`config.mk`:
```
export PLATFORM = asap7
export DESIGN_NAME = hilo_md_sched
export DESIGN_NICKNAME = d
export VERILOG_FILES = /design/src/rtl/hilo_md_sched.sv
export SDC_FILE = /design/constraint.sdc
export NUM_CORES = 1
export LEC_CHECK = 0
export ABC_CLOCK_PERIOD_IN_PS = 357
export BUFFER_PORTS_ARGS = -buffer_cell BUFx2_ASAP7_75t_R
export CORE_MARGIN = 1
export CORE_UTILIZATION = 40
export CORNER = BC
export CTS_CLUSTER_DIAMETER = 40
export DETAILED_ROUTE_END_ITERATION = 12
export PLACE_DENSITY = 0.65
export SYNTH_ARGS = -nofsm -noshare
export SYNTH_HDL_FRONTEND = slang
export SYNTH_SLANG_ARGS = --single-unit
```
`constraint.sdc`:
```
# times in ps, capacitances in fF
create_clock -name clk -period 357 [get_ports clk]
set_clock_uncertainty 5 [all_clocks]
set_input_delay 53.55 -clock clk [delete_from_list [all_inputs] [get_ports clk]]
set_output_delay 53.55 -clock clk [all_outputs]
set_load 10 [all_outputs]
```
`src/rtl/hilo_md_sched.sv`:
```
// HI/LO multiply/divide scheduler: issues start, times the op, pulses commit.
// Stalls D-stage HI/LO users while the unit is occupied.
module hilo_md_sched #(
    parameter int MUL_CYCLES = 5,
    parameter int DIV_CYCLES = 10,
    parameter int CNT_W      = 4
) (
    input  logic       clk,
    input  logic       reset,
    input  logic [2:0] md_op_E,
    input  logic       flush_E,
    input  logic       md_abort,
    input  logic       md_use_D,
    output logic       md_start,
    output logic [2:0] md_op_q,
    output logic       md_busy,
    output logic       md_commit,
    output logic       stall_D,
    output logic       err_overlap
);

    typedef enum logic {
        IDLE = 1'b0,
        RUN  = 1'b1
    } state_e;

    localparam logic [CNT_W-1:0] MUL_N = CNT_W'(MUL_CYCLES);
    localparam logic [CNT_W-1:0] DIV_N = CNT_W'(DIV_CYCLES);
    localparam logic [CNT_W-1:0] ONE   = CNT_W'(1);

    state_e           state_q, state_d;
    logic [CNT_W-1:0] cnt_q, cnt_d;
    logic [2:0]       md_op_d;
    logic             err_q, err_d;
    logic             op_valid;
    logic             last_cyc;

    assign op_valid    = (md_op_E <= 3'b011) & ~flush_E;
    assign last_cyc    = (cnt_q == ONE);
    assign md_busy     = (state_q == RUN);
    assign md_start    = (state_q == IDLE) & op_valid & ~md_abort;
    assign md_commit   = md_busy & last_cyc & ~md_abort;
    assign stall_D     = md_use_D & (md_busy | md_start);
    assign err_overlap = err_q;

    always_comb begin
        state_d = state_q;
        cnt_d   = cnt_q;
        md_op_d = md_op_q;
        err_d   = err_q;
        unique case (state_q)
            IDLE: begin
                if (md_start) begin
                    md_op_d = md_op_E;
                    cnt_d   = md_op_E[1] ? DIV_N : MUL_N;
                    state_d = RUN;
                end
            end
            RUN: begin
                // overlapping op is dropped; only flagged for checkers
                if (op_valid) begin
                    err_d = 1'b1;
                end
                if (md_abort || last_cyc) begin
                    state_d = IDLE;
                    cnt_d   = '0;
                end else begin
                    cnt_d = cnt_q - ONE;
                end
            end
            default: begin
                state_d = IDLE;
                cnt_d   = '0;
            end
        endcase
    end

    always_ff @(posedge clk) begin
        if (reset) begin
            state_q <= IDLE;
            cnt_q   <= '0;
            md_op_q <= 3'b000;
            err_q   <= 1'b0;
        end else begin
            state_q <= state_d;
            cnt_q   <= cnt_d;
            md_op_q <= md_op_d;
            err_q   <= err_d;
        end
    end

endmodule
```
* After elaboration in Yosys (flattened, before gate mapping)
Cells that the tools add are included.
W data, S select, Z words.
** Word-level totals
- Flip-flop bits (word level) :: 9
- Logic and storage cells :: 28
** Operators by class
- Multiplexer cells :: 7
- Eq/ne operators :: 2
- Reductions and logical operators :: 3
- Magnitude comparators :: 1
- Bitwise logic cells :: 10
- $add $sub $neg :: 1
** Operator list (count)
- $mux W4 :: 3
- $pmux W4 S2 :: 1
- $and A1 B1 Y1 :: 6
- $eq A4 B1 Y1 const B :: 1
- $reduce_and A2 Y1 :: 2
- $sub A4 B1 Y4 const B :: 1
- $le A3 B2 Y1 const B :: 1
- $not A1 Y1 :: 3
- $mux W1 :: 2
- $ne A2 B2 Y1 const B :: 1
- $pmux W1 S2 :: 1
- $logic_or A1 B1 Y1 :: 1
- $or A1 B1 Y1 :: 1

* Logic depth before layout (Yosys ltp)
Gate-level depths: netlist of run 1.
- Depth after elaboration :: 6
- Depth in mapped cells :: 5
- Depth with buffers taken out :: 4

* Least setup slack after synthesis of run 1
No wires, ideal clock.
- Path type :: input to output
- Start :: input flush_E
- End :: output md_start
- Setup slack :: 170.9 ps
- Path buffers :: 0
- Data arrival time :: 127.5 ps
- Cell stages on the path :: 3
- Path through :: OR3x2 -> OR2x2 -> INVx2
** Between the ends
- Cells in the longest elaborated chain, start to end :: 4
** Ends and longest elaborated chain
- start, declared :: line 11 : input logic flush_E,
- $not A1 Y1 :: line 38 : assign op_valid = (md_op_E <= 3'b011) & ~flush_E;
- $and A1 B1 Y1 :: line 38
- $and A1 B1 Y1 (2 in series) :: line 41 : assign md_start = (state_q == IDLE) & op_valid & ~md_abort;
- end, declared :: line 14 : output logic md_start,
No other way between the ends.

* Final worst setup path of run 1
- Start :: register state_q (netlist: md_busy)
- End :: output md_commit
** Between the ends
- Cells in the longest elaborated chain, start to end :: 2
** Ends and longest elaborated chain
- start, declared :: line 31 : state_e state_q, state_d;
- start signal, assigned :: line 85 : state_q <= state_d;
- $and A1 B1 Y1 (2 in series) :: line 42 : assign md_commit = md_busy & last_cyc & ~md_abort;
- end, declared :: line 17 : output logic md_commit,
No other way between the ends.

==> results of run 1 <==
layout by cell type, fill, tap and decap left out, types with 3 or more instances in the layout:
cell,count
AND2x2,3
BUFx2,19
DFFHQNx1,9
INVx1,10
OA211x2,4
metal layers:
| layer | up-vias | GRT usage [%] | wire length, um | part of all wire (%) |
|---|---|---|---|---|
| M7 | - | 0 | 0 | 0 |
| M6 | 0 | 0 | 0 | 0 |
| M5 | 0 | 2.67 | 9 | 7.8 |
| M4 | 16 | 2.60 | 9 | 7.8 |
| M3 | 19 | 7.58 | 49 | 42 |
| M2 | 250 | 8.99 | 48 | 41 |
| M1 | 215 | - | - | - |
worst max-delay path: stages, from the launching register on:
cell and delay, ps:
DFFHQNx1 63, NOR2x1 32, AND2x2 24, BUFx2 25
path summary, 6_finish.rpt:
| path | endpoint | slack [ps] |
|---|---|---|
| setup reg to reg | cnt_q[0]$_SDFFE_PP0P_ | 202 |
| setup / recovery | md_commit | 125 |
| hold reg to reg | err_overlap$_SDFFE_PP0P_ | 32 |
| hold / removal | md_busy$_SDFF_PP0_ | 31 |
stage by stage:
step	hold slack, ps	instances	worst slack (ps)
6_report	30.9	101	125
5_1_grt	29.3	101	119
4_1_cts	30.1	101	124
3_5_place_dp	31.7	97	139
3_3_place_gp	31.1	97	139
2_1_floorplan	30.0	53	171
cell type report:
cell class,instances,area (um2),area share (%)
clock buffers,4,0.292,3.24
inverters,12,0.554,6.15
multi-input cells,31,3.57,39.6
flip-flops and latches,9,2.62,29.1
well taps,30,0.875,9.71
repair buffers,15,1.09,12.1
cell families (layout without fill, tap and decap cells):
logic type	after synthesis	in the layout	synth area share, %
AND/OR/NAND/NOR	16	16	22.8
AO/OA/AOI/OAI	13	13	24.3
buffers and inverters	13	31	10.1
flip-flops	9	9	38.1
XOR/XNOR	2	2	4.65
flip-flops by register name (all words and copies together), names as in the netlist:
name,flops
md_op_q,3
md_busy,1
cnt_q,4
err_overlap,1
power by group:
part | switching (mW) | internal [mW]
logic | 0.0105 | 0.00993
registers | 0.00251 | 0.0409
clock network | 0.0139 | 0.0148
==> metrics.md, run 1 <==
| Metric | Value |
|---|---|
| Outcome | `finished, final reports clean` |
| Input/output buffers | `15` |
| Part of the Yosys area used for sequential elements | `38.1%` |
| Crit Path Class | `flip-flop to output pin` |
| Top post-synthesis cells by area | `DFFHQNx1 (38%), OA211x2 (6.8%), INVx1 (6.3%)` |
| Most frequent cells after synthesis | `INVx1 (10), DFFHQNx1 (9), OA211x2 (4), AND2x2 (3)` |
| Drt first pass iters | `2` |
| Final Cycle Share | `65.0%` |
| HP Start | `reset` |
| Slew Viols, Final | `0` |
| Worst hold path type | `input port to flip-flop` |
| Setup crit start kind | `flip-flop` |
| Routed Antenna Nets | `0` |
| Max IR drop VDD | `2.07 mV` |
| Worst-path fanout max | `9` |
| Main synth FF type | `DFFHQNx1` |
| Row count | `15` |
| RSZ-0062 raised after global routing | `no` |
| Worst-margin pin slew | `63.2 ps` |
| Setup repair bufs after CTS | `0` |
| Die area | `37.8 um2` |
| Setup tns final | `0 ps` |
| Nets@finish | `80` |
| Reg clk slew, reported paths | `13 ps` |
| CTS Buffer Depth | `2` |
| Ant diodes | `0` |
| Cell with the most instances after synthesis | `INVx1` |
| Avg Cell Area, Syn | `0.130 um2` |
| Die height | `~6.2 um` |
| # IOs | `16` |
| Pwr/cell area | `10300 nW/um2` |
| Core Box Area | `between 15 and 20 um2` |
| Mapped Area | `around 7 um2` |
| Fin area | `9.01 um2` |
| Worst-Skew Late Latency | `around 29 ps` |
| Crit path from | `md_busy$_SDFF_PP0_` |
| Critical Path AT | `174 ps` |
| Final wirelength | `between 100 and 150 um` |
| DRC errors left | `0` |
| Setup-failing EPs final | `0` |
| Die X | `6.15 um` |
| Drt wl/cell | `about 1.1 um` |
| Total GRT Usage | `4.38%` |
| Clock sink count | `9` |
| Area Overhead vs Synth | `30.7%` |
| CTS tree | `done` |
| Post-synth top area cell | `DFFHQNx1` |
| Vias | `500` |
| Flops & latches, synth | `9` |
| Initial DRC Count | `10` |
| Slew margin rel. | `between 80% and 90%` |
| CTS root buf | `BUFx2` |
| Data required, critical path | `298 ps` |
| Final core utilization | `54.2%` |
| Synth top area share | `between 30% and 40%` |
| Placed instance area | `a little under 9 um2` |
| Hpwl dp | `around 92 um` |
| R2R depth | `3` |
| Total power | `~90 uW` |
| Resize count post-CTS | `0` |
| Fill cells | `103` |
| Fmax | `~4300 MHz` |
| Async set or reset register ratio after synthesis | `0%` |
| Crit end category | `output pin` |
| Hold depth | `2` |
| # hold bufs at CTS | `0` |
| Final hold vios | `0` |
| Vias in the first global route | `around 520` |
| Syn_nets | `61` |
| Share of layout cells above drive strength 1 | `between 50 and 60%` |
| RD Place Congestion | `roughly 0.46` |
| Largest net degree at the start of global routing | `10` |
| Launching point of the worst reg2reg path | `md_busy$_SDFF_PP0_` |
| Initial Utilization | `about two fifths` |
| GRT Residual Overflow | `0` |
| Fin crit period | `roughly 230 ps` |
| Detail-routed via count per cell | `4.95` |
| Yosys cell types | `22` |
| Cells after synthesis | `53` |
| Max-cap violations | `0` |
| Num CTS Buffers | `3` |
| Ys Warns | `1` |
| First-pass GRT wire length | `slightly below 200 um` |
| H-tree lvl count | `1` |
| Leak | `5.48 nW` |
Note: power is estimated with default switching activity, not from simulation.
==> inputs of run 2 (changes only) <==
--- a/config.mk
+++ b/config.mk
@@ -5,7 +5,7 @@
 export SDC_FILE = /design/constraint.sdc
 export NUM_CORES = 1
 export LEC_CHECK = 0
-export ABC_CLOCK_PERIOD_IN_PS = 357
+export ABC_CLOCK_PERIOD_IN_PS = 225
 export BUFFER_PORTS_ARGS = -buffer_cell BUFx2_ASAP7_75t_R
 export CORE_MARGIN = 1
 export CORE_UTILIZATION = 40
==> constraint.sdc (replaced) <==
# times in ps, capacitances in fF
create_clock -name clk -period 225 [get_ports clk]
set_clock_uncertainty 5 [all_clocks]
set_input_delay 33.75 -clock clk [delete_from_list [all_inputs] [get_ports clk]]
set_output_delay 33.75 -clock clk [all_outputs]
set_load 10 [all_outputs]
==> metrics.md, run 2 (same netlist as run 1, synthesis figures left out) <==
| Metric | Value |
|---|---|
| Vias in the first global route | `510 (-1.2%)` |
| RSZ-0062 raised after global routing | `no` |
| Die area | `37.8 um2 (unchanged)` |
| Crit end category | `output pin` |
| Slew margin rel. | `80.6% (+0.35 points)` |
| # hold bufs at CTS | `0 (unchanged)` |
| Slew Viols, Final | `0 (unchanged)` |
| Total GRT Usage | `4.54% (+0.16 points)` |
| Die X | `6.15 um (unchanged)` |
| Sw power | `42.7 uW (+59%)` |
| CTS root buf | `BUFx2` |
| Setup crit start kind | `flip-flop` |
| CTS Buffer Depth | `2 (unchanged)` |
| DR WL M4 | `10 um (+11%)` |
| # IOs | `16 (unchanged)` |
| Clock sink count | `9 (unchanged)` |
| Worst-Skew Late Latency | `29 ps (about the same)` |
| Final hold vios | `0 (unchanged)` |
| H-tree lvl count | `1 (unchanged)` |
| Fin crit period | `roughly 210 ps` |
| Core Box Area | `16.6 um2 (unchanged)` |
| Vias | `502 (+0.40%)` |
| Final Cycle Share | `slightly above 90%` |
| Setup tns final | `0 ps (unchanged)` |
| Most frequent cells in the layout | `BUFx2 (19), INVx1 (10), DFFHQNx1 (9)` |
| Max IR drop VDD | `3.03 mV (+46%)` |
| Reg clk slew, reported paths | `14 ps (about the same)` |
| Largest regs | `cnt_q: 4 flops, md_op_q: 3 flops` |
| Nets@finish | `80 (unchanged)` |
| Drt first pass iters | `2 (unchanged)` |
| Max-cap violations | `0 (unchanged)` |
| Seq pwr share | `47.0% (about the same)` |
| Wl on M2 | `49 um (+2.1%)` |
| Clock network power share | `30.9% (about the same)` |
| Largest net degree at the start of global routing | `10 (unchanged)` |
| Pwr/cell area | `16300 nW/um2 (+59%)` |
| Largest register FFs | `4 (unchanged)` |
| Combinational Power Share | `22.2% (+0.2 points)` |
| Routed Antenna Nets | `0 (unchanged)` |
| Initial Utilization | `41.5% (unchanged)` |
| Worst hold path type | `input port to flip-flop` |
| Crit Path Class | `flip-flop to output pin` |
| Drt wl/cell | `1.20 um (+4.3%)` |
| Outcome | `finished, final reports clean` |
| Area Overhead vs Synth | `30.7% (unchanged)` |
| Data required, critical path | `186 ps (-112 ps)` |
| Detail-routed via count per cell | `4.97 (+0.40%)` |
| Setup-failing EPs final | `0 (unchanged)` |
| Reg with most FFs | `cnt_q` |
| Final core utilization | `54.2% (unchanged)` |
| RD Place Congestion | `0.509 (+11%)` |
| Die height | `6.15 um (unchanged)` |
| Final wirelength | `121 um (+4.3%)` |
| Initial DRC Count | `3 (-7)` |
| Critical Path AT | `172 ps (-2 ps)` |
| Sw Share | `29.1% (about the same)` |
| GRT Residual Overflow | `0 (unchanged)` |
| Setup repair bufs after CTS | `0 (unchanged)` |
| First-pass GRT wire length | `198 um (+1.5%)` |
| M3 routed WL | `50 um (+2.0%)` |
| CTS tree | `done` |
| Fill cells | `100 (-2.9%)` |
| Hpwl dp | `97.8 um (+6.2%)` |
| Row count | `15 (unchanged)` |
| Most common cell after layout, fill and taps aside | `BUFx2` |
| Share of layout cells above drive strength 1 | `50.7% (unchanged)` |
| Int Power | `104 uW (+59%)` |
| Num CTS Buffers | `3 (unchanged)` |
| Ant diodes | `0 (unchanged)` |
| Fmax | `about 4700 MHz` |
| Resize count post-CTS | `0 (unchanged)` |
| Worst-path fanout max | `9 (unchanged)` |
| Worst-margin pin slew | `62.1 ps (-1.13 ps)` |
| Input/output buffers | `15 (unchanged)` |
| R2R Setup Slk | `71 ps (-131 ps)` |
| DRC errors left | `0 (unchanged)` |
| Leak | `5.48 nW (unchanged)` |
run 2: cell counts in the layout (fill, tap and decap cells not counted):
No cell type changed its count.
run 2: cell type report:
class                   instances  area, um2  area share (%)
well taps                      30      0.875            9.71
repair buffers                 15       1.09            12.1
flip-flops and latches          9       2.62            29.1
clock buffers                   4      0.292            3.24
inverters                      12      0.554            6.15
multi-input cells              31       3.57            39.6
run 2: worst paths after layout:
path,startpoint,cells after the start,end
max,md_busy$_SDFF_PP0_,3,md_commit
min reg2reg,err_overlap$_SDFFE_PP0P_,1,err_overlap$_SDFFE_PP0P_
min,reset,2,md_busy$_SDFF_PP0_
max reg2reg,md_busy$_SDFF_PP0_,3,cnt_q[0]$_SDFFE_PP0P_
run 2: through the flow:
stage | cells | hold slack (ps) | instance area (um2) | power, mW | setup WS (ps)
detailed placement | 97 | 31.5 | 8.72 | 0.103 | 46.4
global route | 101 | 9.01 | 9.01 | 0.152 | 7.17
floorplan | 53 | 23.5 | 6.90 | 0.0965 | 63.6
finish | 101 | 10.4 | 9.01 | 0.147 | 14.5
CTS | 101 | 9.78 | 9.01 | 0.147 | 13.9
global placement | 97 | 31.3 | 8.72 | 0.103 | 46.5
run 2: per-layer routing:
| layer | global-route usage [%] | part of all wire, % |
|---|---|---|
| M7 | 0 | 0 |
| M6 | 0 | 0 |
| M5 | 3.52 | 8.3 |
| M4 | 2.13 | 8.3 |
| M3 | 7.49 | 41 |
| M2 | 9.64 | 40 |
run 2: critical path, stage by stage (launching register included):
cell and delay, ps:
DFFHQNx1 63, NOR2x1 31, AND2x2 23, BUFx2 25
run 2: power by group through the flow:
| stage | registers, mW | clock network (mW) | logic [mW] |
|---|---|---|---|
| after floorplan | 0.0697 | 0 | 0.0268 |
| after global routing | 0.0691 | 0.0488 | 0.0338 |
| after global placement | 0.0708 | 0 | 0.0327 |
| final | 0.0690 | 0.0453 | 0.0325 |
| after detailed placement | 0.0708 | 0 | 0.0326 |
| after CTS | 0.0689 | 0.0458 | 0.0327 |
==> inputs of run 3 (changes only) <==
--- a/config.mk
+++ b/config.mk
@@ -5,6 +5,7 @@
 export SDC_FILE = /design/constraint.sdc
 export NUM_CORES = 1
 export LEC_CHECK = 0
+export ABC_AREA = 1
 export ABC_CLOCK_PERIOD_IN_PS = 225
 export BUFFER_PORTS_ARGS = -buffer_cell BUFx2_ASAP7_75t_R
 export CORE_MARGIN = 1
@@ -12,7 +13,6 @@
 export CORNER = BC
 export CTS_CLUSTER_DIAMETER = 40
 export DETAILED_ROUTE_END_ITERATION = 12
-export PLACE_DENSITY = 0.65
 export SYNTH_ARGS = -nofsm -noshare
 export SYNTH_HDL_FRONTEND = slang
 export SYNTH_SLANG_ARGS = --single-unit
==> metrics.md, run 3 <==
| Metric | Value |
|---|---|
| Outcome | `finished, final reports clean` |
| Slew Viols, Final | `0 (unchanged)` |
| Share of layout cells above drive strength 1 | `38.0% (-13 points)` |
| Reg with most FFs | `cnt_q` |
| Most common cell after layout, fill and taps aside | `BUFx2` |
| Total power | `155 uW (+5.8%)` |
| Ys Warns | `1 (unchanged)` |
| Clock sink count | `9 (unchanged)` |
| Avg Cell Area, Syn | `0.119 um2 (-8.5%)` |
| FF+latch area | `2.62 um2 (unchanged)` |
| Part of the Yosys area used for sequential elements | `29.8% (-8.3 points)` |
| Die area | `44.8 um2 (+18%)` |
| Final hold vios | `0 (unchanged)` |
| Row count | `17 (+2)` |
| Cell count after placement | `122 (+26%)` |
| Fmax | `4760 MHz (+0.15%)` |
| Core Box Area | `21.3 um2 (+28%)` |
| Worst hold path type | `input port to flip-flop` |
| Initial Utilization | `41.3% (-0.18 points)` |
| Area occupied by multi-input gates | `5.04 um2 (+41%)` |
| Cell with the most instances after synthesis | `INVx1` |
| Synth top area share | `29.8% (-8.3 points)` |
| Slew margin rel. | `74.8% (-5.8 points)` |
| Setup tns final | `0 ps (unchanged)` |
| First-pass GRT wire length | `233 um (+18%)` |
| Largest net degree at the start of global routing | `7 (-3)` |
| Drt wl/cell | `1.05 um (-13%)` |
| Worst-margin pin slew | `80.6 ps (+18.5 ps)` |
| Post-synth top area cell | `DFFHQNx1` |
| Input/output buffers | `15 (unchanged)` |
| Final Cycle Share | `93.4% (-0.14 points)` |
| Nets@finish | `101 (+26%)` |
| DR WL M4 | `11 um (+10%)` |
| Num CTS Buffers | `3 (unchanged)` |
| Finished Layout Cells | `126 (+25%)` |
| H-tree lvl count | `1 (unchanged)` |
| Die X | `6.69 um (+8.8%)` |
| Async set or reset register ratio after synthesis | `0% (unchanged)` |
| Final wirelength | `132 um (+9.1%)` |
| Setup-failing EPs final | `0 (unchanged)` |
| M3 routed WL | `57 um (+14%)` |
| DRC errors left | `0 (unchanged)` |
| Detail-routed via count per cell | `4.65 (-6.4%)` |
| Max-cap violations | `0 (unchanged)` |
| CTS tree | `done` |
| Max IR drop VDD | `5.20 mV (+72%)` |
| GRT Residual Overflow | `0 (unchanged)` |
| Hpwl dp | `118 um (+21%)` |
| Drt first pass iters | `2 (unchanged)` |
| Data required, critical path | `186 ps (about the same)` |
| Total GRT Usage | `4.22% (-0.32 points)` |
| Critical Path AT | `171 ps (about the same)` |
| # hold bufs at CTS | `0 (unchanged)` |
| Main synth FF type | `DFFHQNx1` |
| Largest regs | `cnt_q: 4 flops, md_op_q: 3 flops` |
| Cells after synthesis | `74 (+40%)` |
| Most frequent cells after synthesis | `INVx1 (16), DFFHQNx1 (9), AOI21x1 (8), NAND2x1 (8), OAI21x1 (6)` |
| RSZ-0062 raised after global routing | `no` |
| Wl on M2 | `57 um (+16%)` |
| Worst-Skew Late Latency | `28 ps (about the same)` |
| Pwr/cell area | `14000 nW/um2 (-14%)` |
| Fill cells | `136 (+36%)` |
| RD Place Congestion | `0.481 (-5.6%)` |
| CTS root buf | `BUFx2` |
| Reg clk slew, reported paths | `13 ps (about the same)` |
| Largest register FFs | `4 (unchanged)` |
| Setup crit start kind | `flip-flop` |
| Initial DRC Count | `11 (+8)` |
| Crit end category | `output pin` |
| Ant diodes | `0 (unchanged)` |
| Leak | `6.62 nW (+21%)` |
| Mapped Area | `8.81 um2 (+28%)` |
| Yosys cell types | `19 (-14%)` |
| Die height | `6.69 um (+8.8%)` |
| Crit Path Class | `flip-flop to output pin` |
| Area Overhead vs Synth | `26.2%` |
| Final core utilization | `52.1% (-2.1 points)` |
| Vias | `586 (+17%)` |
| Flops & latches, synth | `9 (unchanged)` |
| Syn_nets | `82 (+34%)` |
| Resize count post-CTS | `0 (unchanged)` |
| Top post-synthesis cells by area | `DFFHQNx1 (30%), AOI21x1 (11%), INVx1 (7.9%)` |
| # IOs | `16 (unchanged)` |
| Most frequent cells in the layout | `BUFx2 (19), INVx1 (16), DFFHQNx1 (9)` |
| Setup repair bufs after CTS | `0 (unchanged)` |
| Worst-path fanout max | `5 (-4)` |
| Fin crit period | `210 ps (-0.318 ps)` |
| Routed Antenna Nets | `0 (unchanged)` |
| Vias in the first global route | `601 (+18%)` |
| CTS Buffer Depth | `2 (unchanged)` |
==> run 3: cell count changes after synthesis, sizes merged, moves of 3 or more <==
cell   delta
NAND2     +8
INV       +7
NOR2      +7
AOI21     +6
OR3       -5
OA211     -4
OAI21     +4
AO221     -3
==> run 3: per-stage QoR <==
step | worst slack, ps | hold WS [ps] | cell area, um2
final | 14.8 | 11.9 | 11.1
after global routing | 10.9 | 11.9 | 11.1
after detailed placement | 46.9 | 42.8 | 10.8
after CTS | 14.3 | 11.8 | 11.1
after floorplan | 54.2 | 33.8 | 8.81
after global placement | 48.5 | 42.4 | 10.8
==> run 3: final cells by class <==
class | count | share of cell area (%)
clock buffer | 4 | 2.62
inverter | 19 | 9.58
multi-input combinational | 45 | 45.4
sequential | 9 | 23.6
tap | 34 | 8.92
timing repair buffer | 15 | 9.84
==> run 3: per-layer routing <==
metal	track usage [%]	up-vias	share of wire [%]
M1	-	259	-
M2	8.56	295	43
M3	7.75	21	43
M4	2.82	11	8.3
M5	1.79	0	4.5
M6	0	0	0
M7	0	-	0
==> run 3: power breakdown <==
part           total, mW  internal, mW  switching [mW]
clock             0.0448        0.0235          0.0213
combinational     0.0409        0.0151          0.0258
sequential        0.0696        0.0646         0.00507
total              0.155         0.103          0.0521
==> run 3: logic make-up after synthesis <==
kind of cell    after synthesis  share of synthesized area (%)
compound gates               18                           22.7
xor+xnor                      1                           1.82
buf+inv                      20                           12.9
flops                         9                           29.8
simple gates                 26                           32.8
==> run 3: path summary, 6_finish.rpt <==
kind	startpoint	endpoint	slack, ps	cells past startpoint
setup / recovery	md_busy$_SDFF_PP0_	md_commit	15	3
setup reg to reg	md_busy$_SDFF_PP0_	cnt_q[1]$_SDFFE_PP0P_	73	4
hold / removal	reset	md_op_q[1]$_SDFFE_PP0P_	12	2
hold reg to reg	md_op_q[1]$_SDFFE_PP0P_	md_op_q[1]$_SDFFE_PP0P_	43	3
==> run 3: critical path, stage by stage, from the launching register on <==
cell and delay (ps):
DFFHQNx1 71, NOR2x2 27, AND3x1 18, BUFx2 25
